==> src/rtl/fifo_pkg.sv <==
// rtl/fifo_pkg.sv - shared async FIFO pointer constants and Gray code helpers
package fifo_pkg;

  localparam int PTR_WIDTH = 11;
  localparam int DEPTH     = 1024;

  function automatic logic [PTR_WIDTH-1:0] bin2gray(input logic [PTR_WIDTH-1:0] b);
    return b ^ (b >> 1);
  endfunction

  function automatic logic [PTR_WIDTH-1:0] gray2bin(input logic [PTR_WIDTH-1:0] g);
    logic [PTR_WIDTH-1:0] b;
    b[PTR_WIDTH-1] = g[PTR_WIDTH-1];
    for (int i = PTR_WIDTH - 2; i >= 0; i--) begin
      b[i] = b[i+1] ^ g[i];
    end
    return b;
  endfunction

endpackage

==> src/rtl/sync_2ff.sv <==
// rtl/sync_2ff.sv - two-flop synchroniser for a Gray-coded pointer crossing clock domains
module sync_2ff #(
  parameter int width = 11
) (
  input  logic             clk_i,
  input  logic             rst_n_i,
  input  logic [width-1:0] d_i,
  output logic [width-1:0] q_o
);

  logic [width-1:0] meta_q;
  logic [width-1:0] sync_q;

  always_ff @(posedge clk_i) begin
    if (!rst_n_i) begin
      meta_q <= '0;
      sync_q <= '0;
    end else begin
      meta_q <= d_i;
      sync_q <= meta_q;
    end
  end

  assign q_o = sync_q;

endmodule

==> src/rtl/r_domain.sv <==
// rtl/r_domain.sv - async FIFO read-domain pointers, empty flag and write-pointer synchroniser
// Occupancy and almost-empty outputs are built only when R_DOMAIN_LEVEL_EN is defined.
module r_domain
  import fifo_pkg::*;
#(
  parameter int ptr_width = PTR_WIDTH,
  parameter int depth     = DEPTH,
  parameter int ae_thresh = 4
) (
  input  logic                 rclk,
  input  logic                 rrst_n,
  input  logic                 ren,
  input  logic [ptr_width-1:0] r_wptr,
  output logic                 rempty,
  output logic [ptr_width-2:0] raddr,
  output logic [ptr_width-1:0] rptr,
  output logic [ptr_width-1:0] rptr_g,
  output logic                 rvalid,
  output logic [ptr_width-1:0] rlevel,
  output logic                 ralmost_empty
);

  localparam int AW = $clog2(depth);

  logic [ptr_width-1:0] wq2;
  logic [ptr_width-1:0] rptr_q, rptr_d;
  logic [ptr_width-1:0] rptr_g_q, rptr_g_d;
  logic                 rempty_q, rempty_d;
  logic                 rvalid_q, rvalid_d;
  logic                 accept;

  sync_2ff #(.width(ptr_width)) u_wptr_sync (
    .clk_i   (rclk),
    .rst_n_i (rrst_n),
    .d_i     (r_wptr),
    .q_o     (wq2)
  );

  // Empty is judged against the post-accept pointer so the last entry closes the gate at once.
  always_comb begin
    accept   = ren && !rempty_q;
    rptr_d   = rptr_q + {{(ptr_width-1){1'b0}}, accept};
    rptr_g_d = bin2gray(rptr_d);
    rempty_d = (rptr_g_d == wq2);
    rvalid_d = accept;
  end

  always_ff @(posedge rclk) begin
    if (!rrst_n) begin
      rptr_q   <= '0;
      rptr_g_q <= '0;
      rempty_q <= 1'b1;
      rvalid_q <= 1'b0;
    end else begin
      rptr_q   <= rptr_d;
      rptr_g_q <= rptr_g_d;
      rempty_q <= rempty_d;
      rvalid_q <= rvalid_d;
    end
  end

  assign rptr   = rptr_q;
  assign rptr_g = rptr_g_q;
  assign raddr  = rptr_q[AW-1:0];
  assign rempty = rempty_q;
  assign rvalid = rvalid_q;

`ifdef R_DOMAIN_LEVEL_EN
  logic [ptr_width-1:0] rlevel_q, rlevel_d;
  logic                 rae_q, rae_d;

  always_comb begin
    rlevel_d = gray2bin(wq2) - rptr_d;
    rae_d    = (rlevel_d <= ptr_width'(ae_thresh));
  end

  always_ff @(posedge rclk) begin
    if (!rrst_n) begin
      rlevel_q <= '0;
      rae_q    <= 1'b1;
    end else begin
      rlevel_q <= rlevel_d;
      rae_q    <= rae_d;
    end
  end

  assign rlevel        = rlevel_q;
  assign ralmost_empty = rae_q;
`else
  localparam int unused_ae_thresh = ae_thresh;

  assign rlevel        = '0;
  assign ralmost_empty = rempty_q;
`endif

endmodule

==> config.mk <==
export PLATFORM = ihp-sg13g2
export DESIGN_NAME = r_domain
export DESIGN_NICKNAME = d
export VERILOG_FILES = /design/src/rtl/fifo_pkg.sv /design/src/rtl/sync_2ff.sv /design/src/rtl/r_domain.sv
export SDC_FILE = /design/constraint.sdc
export NUM_CORES = 1
export LEC_CHECK = 0
export BUFFER_PORTS_ARGS = -buffer_cell sg13g2_buf_2
export CORE_ASPECT_RATIO = 0.75
export CORE_UTILIZATION = 40
export CTS_BUF_LIST = sg13g2_buf_8 sg13g2_buf_16
export DETAILED_ROUTE_END_ITERATION = 6
export PLACE_DENSITY = 0.65
export SETUP_SLACK_MARGIN = 0.02
export SLEW_MARGIN = 10
export SYNTH_ARGS = -nofsm -noshare
export SYNTH_HDL_FRONTEND = slang
export SYNTH_SLANG_ARGS = --single-unit
==> constraint.sdc <==
create_clock -name rclk -period 1.35 [get_ports rclk]
set_input_delay 0.27 -clock rclk [delete_from_list [all_inputs] [get_ports rclk]]
set_output_delay 0.27 -clock rclk [all_outputs]
set_load 0.01 [all_outputs]
==> impl_results.md, run 1 <==
* Routed length per instance at 18.7 um
* Overall power at 2.87 mW
* DR vias at 1707
* CP Data Required Time at 1.41 ns
* Fraction of layout cells with a size suffix above 1 at 19.3%
* Worst hold path type: in -> reg
* CTS sink cnt at 45
* Drt initial violations at 50
* Core footprint at 10300 um2
* Number of global-route vias before repair at 1756
* Final Hold Vio Count at 0
* CTS max path bufs at 2
* Fillcell total at 613
* Worst endpoint data arrival time at 1.40 ns
* Placer congestion estimate at 0.499
* Total gr overflow at 0
* Metal3 Wirelength at 3.29 mm
* # IOs at 60
* Ant. Diodes at 0
* Slew Limit Fails at 0
* Pre-CTS setup slack at -0.0469 ns
* Total CTS buffers at 9
* I/O Buffers at 48
* Setup Skew at 0.00648 ns
* Clk Latency, worst-skew pair at 0.18 ns
* Gr usage total at 4.99%
* Max Fclk at 0.748 GHz
* Yosys cell types at 33
* Final setup violating endpoints at 0
* Well-Tap Cells at 0
* Vias/cell at 4.64
* Minimum hold slack at 0.247 ns
* Post-Syn Instances at 246
* Worst Path Max Fanout at 3
* Critical path class: reg -> reg
* Wl on Metal2 at 3.51 mm
* R2R Setup Slk at 0.01 ns
* Slew Limit Headroom at 90.8%
* Max-cap violation count at 0
* Area of the multi-input gates at 1690 um2
* CTS tree: done
* Num rows at 23
* Syn avg cell area at 17.3 um2
* CP Launch Type: register
* Register area share after synthesis at 51.7%
* ANT nets after route at 0
* Global-route wire length before repair at 10.5 mm
* Final min period at 1.34 ns
* Chip height at 124 um
* Worst setup EP type: register
* RSZ-0062 raised after global routing: yes
* Setup total negative slack at 0 ns
* CP startpoint: rptr[1]
* Final setup margin at 0.0130 ns
* H-tree lvl count at 3
* Critical path destination: ralmost_empty
* Highest Signal Layer: Metal5
* Die area at 19200 um2
* Leak at 332 nW
* DR pass1 iterations at 4
* CTS clk-pin slew, worst paths at 0.03 ns
* Antenna violations before repair at 0
* Max-fanout violation count at 0
* Root Buffer: buf_8
* Status: finished clean
* Synthesized cell area at 4260 um2
* Part of the cycle the worst path needs at 99.0%
* Worst R2R End: ralmost_empty
* Initial Utilization at 41.3%
* Power per Cell Area at 538 nW/um2
* Slew @ Worst Pin at 0.230 ns
* Register cell area after layout at 2210 um2
* Reg-to-reg startpoint: rptr[1]
* #FFs+latches synth at 45
* Hpwl dp at 5.41 mm
* Max rail drop VDD at 6.97 mV
* Final WL at 6.87 mm
* Worst reg2reg path depth at 7
* Nets at 377
* Metal4 WL post-DR at 61 um
* Largest net degree at the start of global routing at 9
* Number of remaining DRC errors at 0
* Width of the die at 154 um
* Syn. warnings at 1
* Area grow syn2layout at 25.3%
-- per-layer routing --
metal,global-route usage [%],vias up
Metal5,0,-
Metal4,0,2
Metal3,9.09,8
Metal2,11.0,703
Metal1,-,994
-- cell families (layout without fill, tap and decap cells) --
family                    count (synthesis)  in the layout  share of synthesized area (%)
xor gates and xnor gates                 31             31                           10.6
AOI/OAI and AO/OA                        14             14                           3.41
muxes                                     7              7                           2.98
buffers and inverters                    44            112                           8.35
and+or+nand+nor                         103            103                           22.6
other                                     2             56                          0.341
DFF                                      45             45                           51.7
-- synth_stat cells --
library cell	count	area [um2]
nor4_2	2	43.5
dfrbpq_1	45	2200
nand2b_1	6	54.4
and4_2	2	32.7
nor2b_1	2	18.1
and2_1	23	209
nor2_1	30	218
or4_2	1	16.3
o21ai_1	4	36.3
nand3b_1	6	76.2
buf_1	29	210
nand2_1	11	79.8
nor3_1	5	45.4
inv_1	8	43.5
buf_4	2	29.0
or3_2	1	14.5
tiehi	1	7.26
nor4_1	2	21.8
or4_1	2	29.0
or3_1	2	25.4
a21oi_1	6	54.4
nand3_1	5	45.4
xor2_1	9	131
nand4_1	2	21.8
and3_1	1	12.7
buf_2	2	18.1
mux2_1	7	127
a221oi_1	2	29.0
xnor2_1	22	319
buf_8	2	47.2
a21o_1	2	25.4
inv_2	1	7.26
tielo	1	7.26
-- placed cells by master, fill, tap and decap left out, types with 3 or more instances in the layout --
master and instances:
a21oi_1 6, and2_1 23, buf_1 36, buf_2 50
buf_8 9, dfrbpq_1 42, dfrbpq_2 3, inv_1 15
mux2_1 7, nand2_1 11, nand2b_1 6, nand3_1 5
nand3b_1 6, nor2_1 30, nor3_1 4, o21ai_1 4
tiehi 45, tielo 11, xnor2_1 22, xor2_1 9
-- layout make-up --
type / count / area share [%]
Clock buffer: 9 / 3.98
Clock inverter: 7 / 0.714
Inverter: 9 / 0.951
Multi-Input combinational cell: 155 / 31.7
Sequential cell: 45 / 41.4
Tie cell: 56 / 7.61
Timing Repair Buffer: 87 / 13.7
-- report_power, final --
group	switching [mW]	internal, mW
logic	0.0782	0.0709
clock network	0.355	0.506
registers	0.0129	1.85
-- registers in the layout (all words and copies together), names as in the netlist --
register            flops
ralmost_empty           1
rptr                   11
rptr_g                 10
rvalid                  1
u_wptr_sync.meta_q     11
u_wptr_sync.q_o        11
-- worst max-delay path, cell delays in order (launching register included) --
cell	delay, ns
dfrbpq_2	0.19
nand4_1	0.11
buf_2	0.11
nor4_2	0.21
xnor2_1	0.14
mux2_1	0.19
a221oi_1	0.14
a21o_1	0.13
-- worst min path at each step --
stage / slack [ns] / endpoint / cells after the start / start
CTS: 0.23 / u_wptr_sync.meta_q[0] / 2 / r_wptr[0]
detailed placement: 0.25 / u_wptr_sync.q_o[8] / 1 / u_wptr_sync.meta_q[8]
finish: 0.25 / u_wptr_sync.meta_q[0] / 2 / r_wptr[0]
global placement: 0.25 / u_wptr_sync.q_o[8] / 1 / u_wptr_sync.meta_q[8]
floorplan: 0.24 / u_wptr_sync.q_o[8] / 1 / u_wptr_sync.meta_q[8]
global route: 0.23 / u_wptr_sync.meta_q[6] / 2 / r_wptr[6]
-- per-stage QoR --
stage,instances,util [%],area (um2)
finish,368,51.8,5340
floorplan,300,-,4660
global placement,346,48.8,5030
CTS,363,51.4,5290
global route,368,51.8,5340
detailed placement,346,48.8,5030
-- repair_timing --
| item | 4_1_cts | 5_1_grt |
|---|---|---|
| setup buffers | 1 | 5 |
| gates resized for setup | 1 | 1 |
| endpoints found under the setup margin | 1 | 5 |
| hold buffers | 0 | 0 |
| pin swaps | 2 | 4 |
No activity file was read; power rests on OpenSTA's default activity.
==> run 2: changes to the inputs <==
- BUFFER_PORTS_ARGS: -buffer_cell sg13g2_buf_2 -> default
- DONT_BUFFER_PORTS: default -> 1
- PLACE_DENSITY: 0.65 -> default
==> run 2 against run 1 <==
Net effect: combinational power fell by 18%; setup slack worse by 0.011 ns; cell area decreased by 6.6%; die area did not move; utilization fell by 3.4 points; hold slack worse by 0.066 ns; count of clock-buffer cells in the layout unchanged; highest routed layer is now Metal4; critical path depth unchanged.
==> impl_results.md, run 2 (synthesis results as in run 1) <==
* CP Data Required Time at 1.41 ns (about the same)
* RSZ-0062 raised after global routing: yes
* Worst endpoint data arrival time at 1.41 ns (about the same)
* Status: finished clean
* Final min period at 1.35 ns (+0.0108 ns)
* Hpwl dp at 5.21 mm (-3.7%)
* Gr usage total at 5.05% (+0.057 points)
* DR vias at 1653 (-3.2%)
* DR pass1 iterations at 4 (unchanged)
* # IOs at 60 (unchanged)
* Max rail drop VDD at 8.20 mV (+18%)
* Max-fanout violation count at 0 (unchanged)
* Core footprint at 10300 um2 (unchanged)
* Chip height at 124 um (unchanged)
* Slew Limit Fails at 0 (unchanged)
* Placer congestion estimate at 0.500 (+0.24%)
* Commonest cells after routing, fill and taps aside: tiehi, dfrbpq_1, buf_1, nor2_1, and2_1
* CTS max path bufs at 2 (unchanged)
* CTS sink cnt at 45 (unchanged)
* CP Launch Type: register
* Worst Path Max Fanout at 7 (+4)
* Area grow syn2layout at 17.0%
* Root Buffer: buf_8
* Fraction of layout cells with a size suffix above 1 at 10.3% (-9.0 points)
* Setup Skew at 0.00433 ns (-0.00215 ns)
* Antenna violations before repair at 0 (unchanged)
* CTS tree: done
* Die area at 19200 um2 (unchanged)
* Num rows at 23 (unchanged)
* CTS clk-pin slew, worst paths at 0.03 ns (about the same)
* Vias/cell at 5.01 (+8.0%)
* Power per Cell Area at 569 nW/um2 (+5.7%)
* Total CTS buffers at 9 (unchanged)
* Worst setup EP type: register
* Most common cell after layout, fill and taps aside: tiehi
* Part of the cycle the worst path needs at 99.8% (+0.80 points)
* Max-cap violation count at 0 (unchanged)
* Slew @ Worst Pin at 0.235 ns (+0.00523 ns)
* Number of global-route vias before repair at 1708 (-2.7%)
* Total gr overflow at 0 (unchanged)
* Slew Limit Headroom at 90.6% (-0.21 points)
* Nets at 339 (-10%)
* Max Fclk at 0.742 GHz (-0.80%)
* Initial Utilization at 41.3% (unchanged)
* Final core occ at 48.4% (-3.4 points)
* Drt initial violations at 54 (+8.0%)
* Number of remaining DRC errors at 0 (unchanged)
* Critical path class: reg -> reg
* Final Hold Vio Count at 0 (unchanged)
* Worst hold path type: in -> reg
* Routed length per instance at 20.5 um (+9.9%)
* Hold Buf Count CTS at 0 (unchanged)
* Leak at 349 nW (+5.1%)
* Final WL at 6.77 mm (-1.4%)
* Ant. Diodes at 0 (unchanged)
* Width of the die at 154 um (unchanged)
* I/O Buffers at 0 (-100%)
* Largest net degree at the start of global routing at 25 (+16)
* Final setup violating endpoints at 0 (unchanged)
* ANT nets after route at 0 (unchanged)
* H-tree lvl count at 3 (unchanged)
* Well-Tap Cells at 0 (unchanged)
* Clk Latency, worst-skew pair at 0.17 ns (about the same)
* Setup total negative slack at 0 ns (unchanged)
* Global-route wire length before repair at 10.6 mm (+1.1%)
-- run 2: what timing repair did --
action                                  4_1_cts  5_1_grt
resized for setup                             2        9
pin swaps                                     7       12
endpoints found under the setup margin        2        7
endpoints found under the hold margin         0        0
setup buffers                                 7        5
-- run 2: area by class of cell --
cell class | instances | area (um2)
Tie cell | 56 | 406
Multi-Input combinational cell | 155 | 1690
Clock buffer | 9 | 212
Fill cell | 627 | 5320
Timing Repair Buffer | 49 | 377
Clock inverter | 7 | 38.1
Sequential cell | 45 | 2220
Inverter | 9 | 50.8
-- run 2: worst paths after layout --
kind,startpoint,endpoint,slack [ns],cells after the start
max,rptr[2],ralmost_empty,0.002,7
min,rrst_n,u_wptr_sync.meta_q[0],0.18,1
max reg2reg,rptr[2],ralmost_empty,0.002,7
min reg2reg,u_wptr_sync.meta_q[3],u_wptr_sync.q_o[3],0.26,1
-- run 2: through the flow --
step | cell area, um2 | setup WS (ns) | hold WS [ns] | instances | total power [mW]
final | 4990 | 0.00219 | 0.181 | 330 | 2.84
after detailed placement | 4620 | -0.103 | 0.250 | 302 | 2.00
after global routing | 4990 | -0.0980 | 0.169 | 330 | 2.94
after floorplan | 4660 | 0.00136 | 0.244 | 300 | 1.99
after CTS | 4930 | -0.0222 | 0.170 | 325 | 2.86
after global placement | 4620 | -0.0835 | 0.250 | 302 | 1.99
-- run 2: per-layer routing --
layer | vias up | part of all wire (%) | global-route usage (%) | wire, um
Metal5 | - | 0 | 0 | 0
Metal4 | 0 | 2.4 | 0 | 165
Metal3 | 35 | 46 | 8.56 | 3140
Metal2 | 701 | 51 | 12.0 | 3460
Metal1 | 917 | - | - | -
-- run 2: worst max-delay path, cell delays in order (launching register included) --
cell,delay (ns)
dfrbpq_1,0.19
buf_2,0.12
nand2_1,0.11
o21ai_1,0.23
xnor2_1,0.14
nand3_1,0.10
a221oi_1,0.19
a21o_1,0.14
-- run 2: report_power, final --
| group | switching [mW] | total [mW] | internal, mW |
|---|---|---|---|
| logic | 0.0691 | 0.122 | 0.0532 |
| registers | 0.0141 | 1.87 | 1.85 |
| clock network | 0.343 | 0.848 | 0.505 |
==> run 3: changes to the inputs <==
- clock period: 1.35 -> 1.1 ns (I/O delays scaled with it)
==> run 3 against run 2 <==
Net effect: the flow now finishes with violations (negative setup slack); global-route usage is 0.078 points higher; clock power increased by 25%; highest routed layer unchanged; die area is the same; maximum frequency decreased by 0.69%; sequential share of layout area shrank 2.2 points; first-iteration DRC count grew 150%; hold slack got worse by 0.053 ns; largest cell class unchanged; flip-flop and latch count did not move; count of clock-buffer cells in the layout unchanged; combinational power rose by 36%; clock skew is essentially flat.
==> impl_results.md, run 3 (synthesis results as in run 1) <==
* Cell family with most CP delay: simple AND/OR/NAND/NOR gates
* WP depth at 9 (+2)
* Failing checks: negative setup slack
* Metal4 WL post-DR at 64 um (-61%)
* Number of global-route vias before repair at 1728 (+1.2%)
* Width of the die at 154 um (unchanged)
* Hpwl dp at 5.26 mm (+1.1%)
* Slew Limit Headroom at 91.1% (+0.46 points)
* Critical path class: reg -> reg
* Slowest-stage cell, CP: dfrbpq_2
* Power per Cell Area at 672 nW/um2 (+18%)
* Initial Utilization at 41.3% (unchanged)
* Worst reg2reg path depth at 9 (+2)
* CP Data Required Time at 1.16 ns (-0.25 ns)
* RSZ-0062 raised after global routing: yes
* Drt initial violations at 134 (+150%)
* Most frequent CP cell: buf_1
* Routed length per instance at 20.0 um (-2.6%)
* Final setup margin at -0.257 ns (-0.259 ns)
* Fin area at 5240 um2 (+5.1%)
* Grt Metal2 use at 12.1% (+0.12 points)
* Cells after DPL at 323 (+7.0%)
* Commonest cells after routing, fill and taps aside: buf_1, tiehi, dfrbpq_1, nor2_1, and2_1
* Max rail drop VDD at 8.26 mV (+0.73%)
* Global-route wire length before repair at 10.8 mm (+1.5%)
* Final setup violating endpoints at 10 (+10)
* Area of the multi-input gates at 1720 um2 (+2.0%)
* CP peak stage delay at 0.21 ns (-0.02 ns)
* Antenna violations before repair at 0 (unchanged)
* R2R Setup Slk at -0.26 ns (-0.26 ns)
* Wl on Metal2 at 3.68 mm (+6.2%)
* Vias/cell at 4.86 (-2.9%)
* Total gr overflow at 0 (unchanged)
* Core footprint at 10300 um2 (unchanged)
* Fillcell total at 609 (-2.9%)
* Part of the cycle the worst path needs at 123% (+24 points)
* Chip height at 124 um (unchanged)
* Die area at 19200 um2 (unchanged)
* Slew @ Worst Pin at 0.223 ns (-0.0115 ns)
* Placer congestion estimate at 0.480 (-4.1%)
* Worst setup EP type: register
* Largest net degree at the start of global routing at 25 (unchanged)
* CTS max path bufs at 2 (unchanged)
* Max Fclk at 0.737 GHz (-0.69%)
* CP Launch Type: register
* Clk Latency, worst-skew pair at 0.18 ns (about the same)
* Leak at 338 nW (-3.4%)
* Overall power at 3.52 mW (+24%)
* CTS tree: done
* # IOs at 60 (unchanged)
* Gr usage total at 5.12% (+0.078 points)
* Well-Tap Cells at 0 (unchanged)
* Nets at 360 (+6.2%)
* Root Buffer: buf_8
* Final WL at 7.02 mm (+3.6%)
* Gr busiest metal: Metal2
* Max-cap violation count at 0 (unchanged)
* Worst hold path type: in -> reg
* Register cell area after layout at 2210 um2 (about the same)
* CP startpoint: rptr[0]
* DP Area at 4780 um2 (+3.4%)
* Setup total negative slack at -0.970 ns (-0.970 ns)
* Fraction of layout cells with a size suffix above 1 at 15.1% (+4.8 points)
* H-tree lvl count at 3 (unchanged)
* Setup Skew at 0.00425 ns (-0.0000824 ns)
* Final non-filler cell total at 351 (+6.4%)
* Slew Limit Fails at 0 (unchanged)
* CTS sink cnt at 45 (unchanged)
* Num rows at 23 (unchanged)
* Reg-to-reg startpoint: rptr[0]
* Worst endpoint data arrival time at 1.42 ns (about the same)
* Max-fanout violation count at 0 (unchanged)
* DR vias at 1707 (+3.3%)
* Ant. Diodes at 0 (unchanged)
* Area grow syn2layout at 23.0%
* CTS clk-pin slew, worst paths at 0.03 ns (about the same)
* DR pass1 iterations at 4 (unchanged)
* Worst Path Max Fanout at 4 (-3)
* Crit path buf inv count at 3 (+2)
* Most common cell after layout, fill and taps aside: buf_1
* Final min period at 1.36 ns (+0.00936 ns)
* Final core occ at 50.9% (+2.5 points)
* Metal3 Wirelength at 3.27 mm (+4.2%)
* Number of remaining DRC errors at 0 (unchanged)
* Total CTS buffers at 9 (unchanged)
* Worst R2R End: ralmost_empty
* ANT nets after route at 0 (unchanged)
* Final Hold Vio Count at 0 (unchanged)
* Grt Metal3 use at 8.74% (+0.18 points)
* Critical path destination: ralmost_empty
* Status: finished with violations
* Metal4 usage at 0% (unchanged)
* Cells along the critical path: nand3b_1 -> buf_1 -> buf_1 -> nor3_2 -> buf_2 -> nand2_1 -> nand4_1 -> and4_2 -> a21o_1
* I/O Buffers at 0 (unchanged)
[run 3: cell type report]
class / count / share of cell area [%]
clock buffers: 9 / 4.05
flip-flops and latches: 45 / 42.2
inverters: 9 / 1.00
multi-input cells: 155 / 32.8
repair buffers: 70 / 11.4
clock inverters: 7 / 0.727
tie cells: 56 / 7.75
[run 3: worst min-delay path by stage]
stage | slack (ns) | start | cells after the start | end
6_report | 0.13 | rrst_n | 1 | u_wptr_sync.meta_q[9]
5_1_grt | 0.11 | r_wptr[7] | 1 | u_wptr_sync.meta_q[7]
4_1_cts | 0.12 | r_wptr[4] | 1 | u_wptr_sync.meta_q[4]
3_5_place_dp | 0.25 | u_wptr_sync.meta_q[10] | 1 | u_wptr_sync.q_o[10]
3_3_place_gp | 0.25 | u_wptr_sync.meta_q[8] | 1 | u_wptr_sync.q_o[8]
2_1_floorplan | 0.24 | u_wptr_sync.meta_q[8] | 1 | u_wptr_sync.q_o[8]
[run 3: timing repair]
action | in CTS | in global routing
pin swaps | 9 | 13
resized for setup | 11 | 23
hold buffers | 0 | 0
setup endpoints to repair | 17 | 21
setup buffers | 13 | 4
[run 3: through the flow]
stage	setup slack, ns	hold slack (ns)
4_1_cts	-0.236	0.120
6_report	-0.257	0.128
3_5_place_dp	-0.277	0.250
5_1_grt	-0.318	0.111
2_1_floorplan	-0.249	0.244
3_3_place_gp	-0.286	0.250
[run 3: power breakdown]
group,switching [mW],internal [mW],total (mW)
Combinational,0.0889,0.0775,0.166
Clock,0.443,0.621,1.06
Sequential,0.0181,2.27,2.29
[run 3: layer usage]
metal | vias up | share of wire, %
Metal3 | 12 | 47
Metal4 | 0 | 0.91
Metal2 | 738 | 52
Metal1 | 957 | -
Metal5 | - | 0
[run 3: worst reg2reg max path, stage delays in order (launching register included)]
cell and delay, ns:
dfrbpq_2 0.21, nand3b_1 0.16, buf_1 0.11, buf_1 0.07
nor3_2 0.12, buf_2 0.13, nand2_1 0.08, nand4_1 0.08
and4_2 0.19, a21o_1 0.10
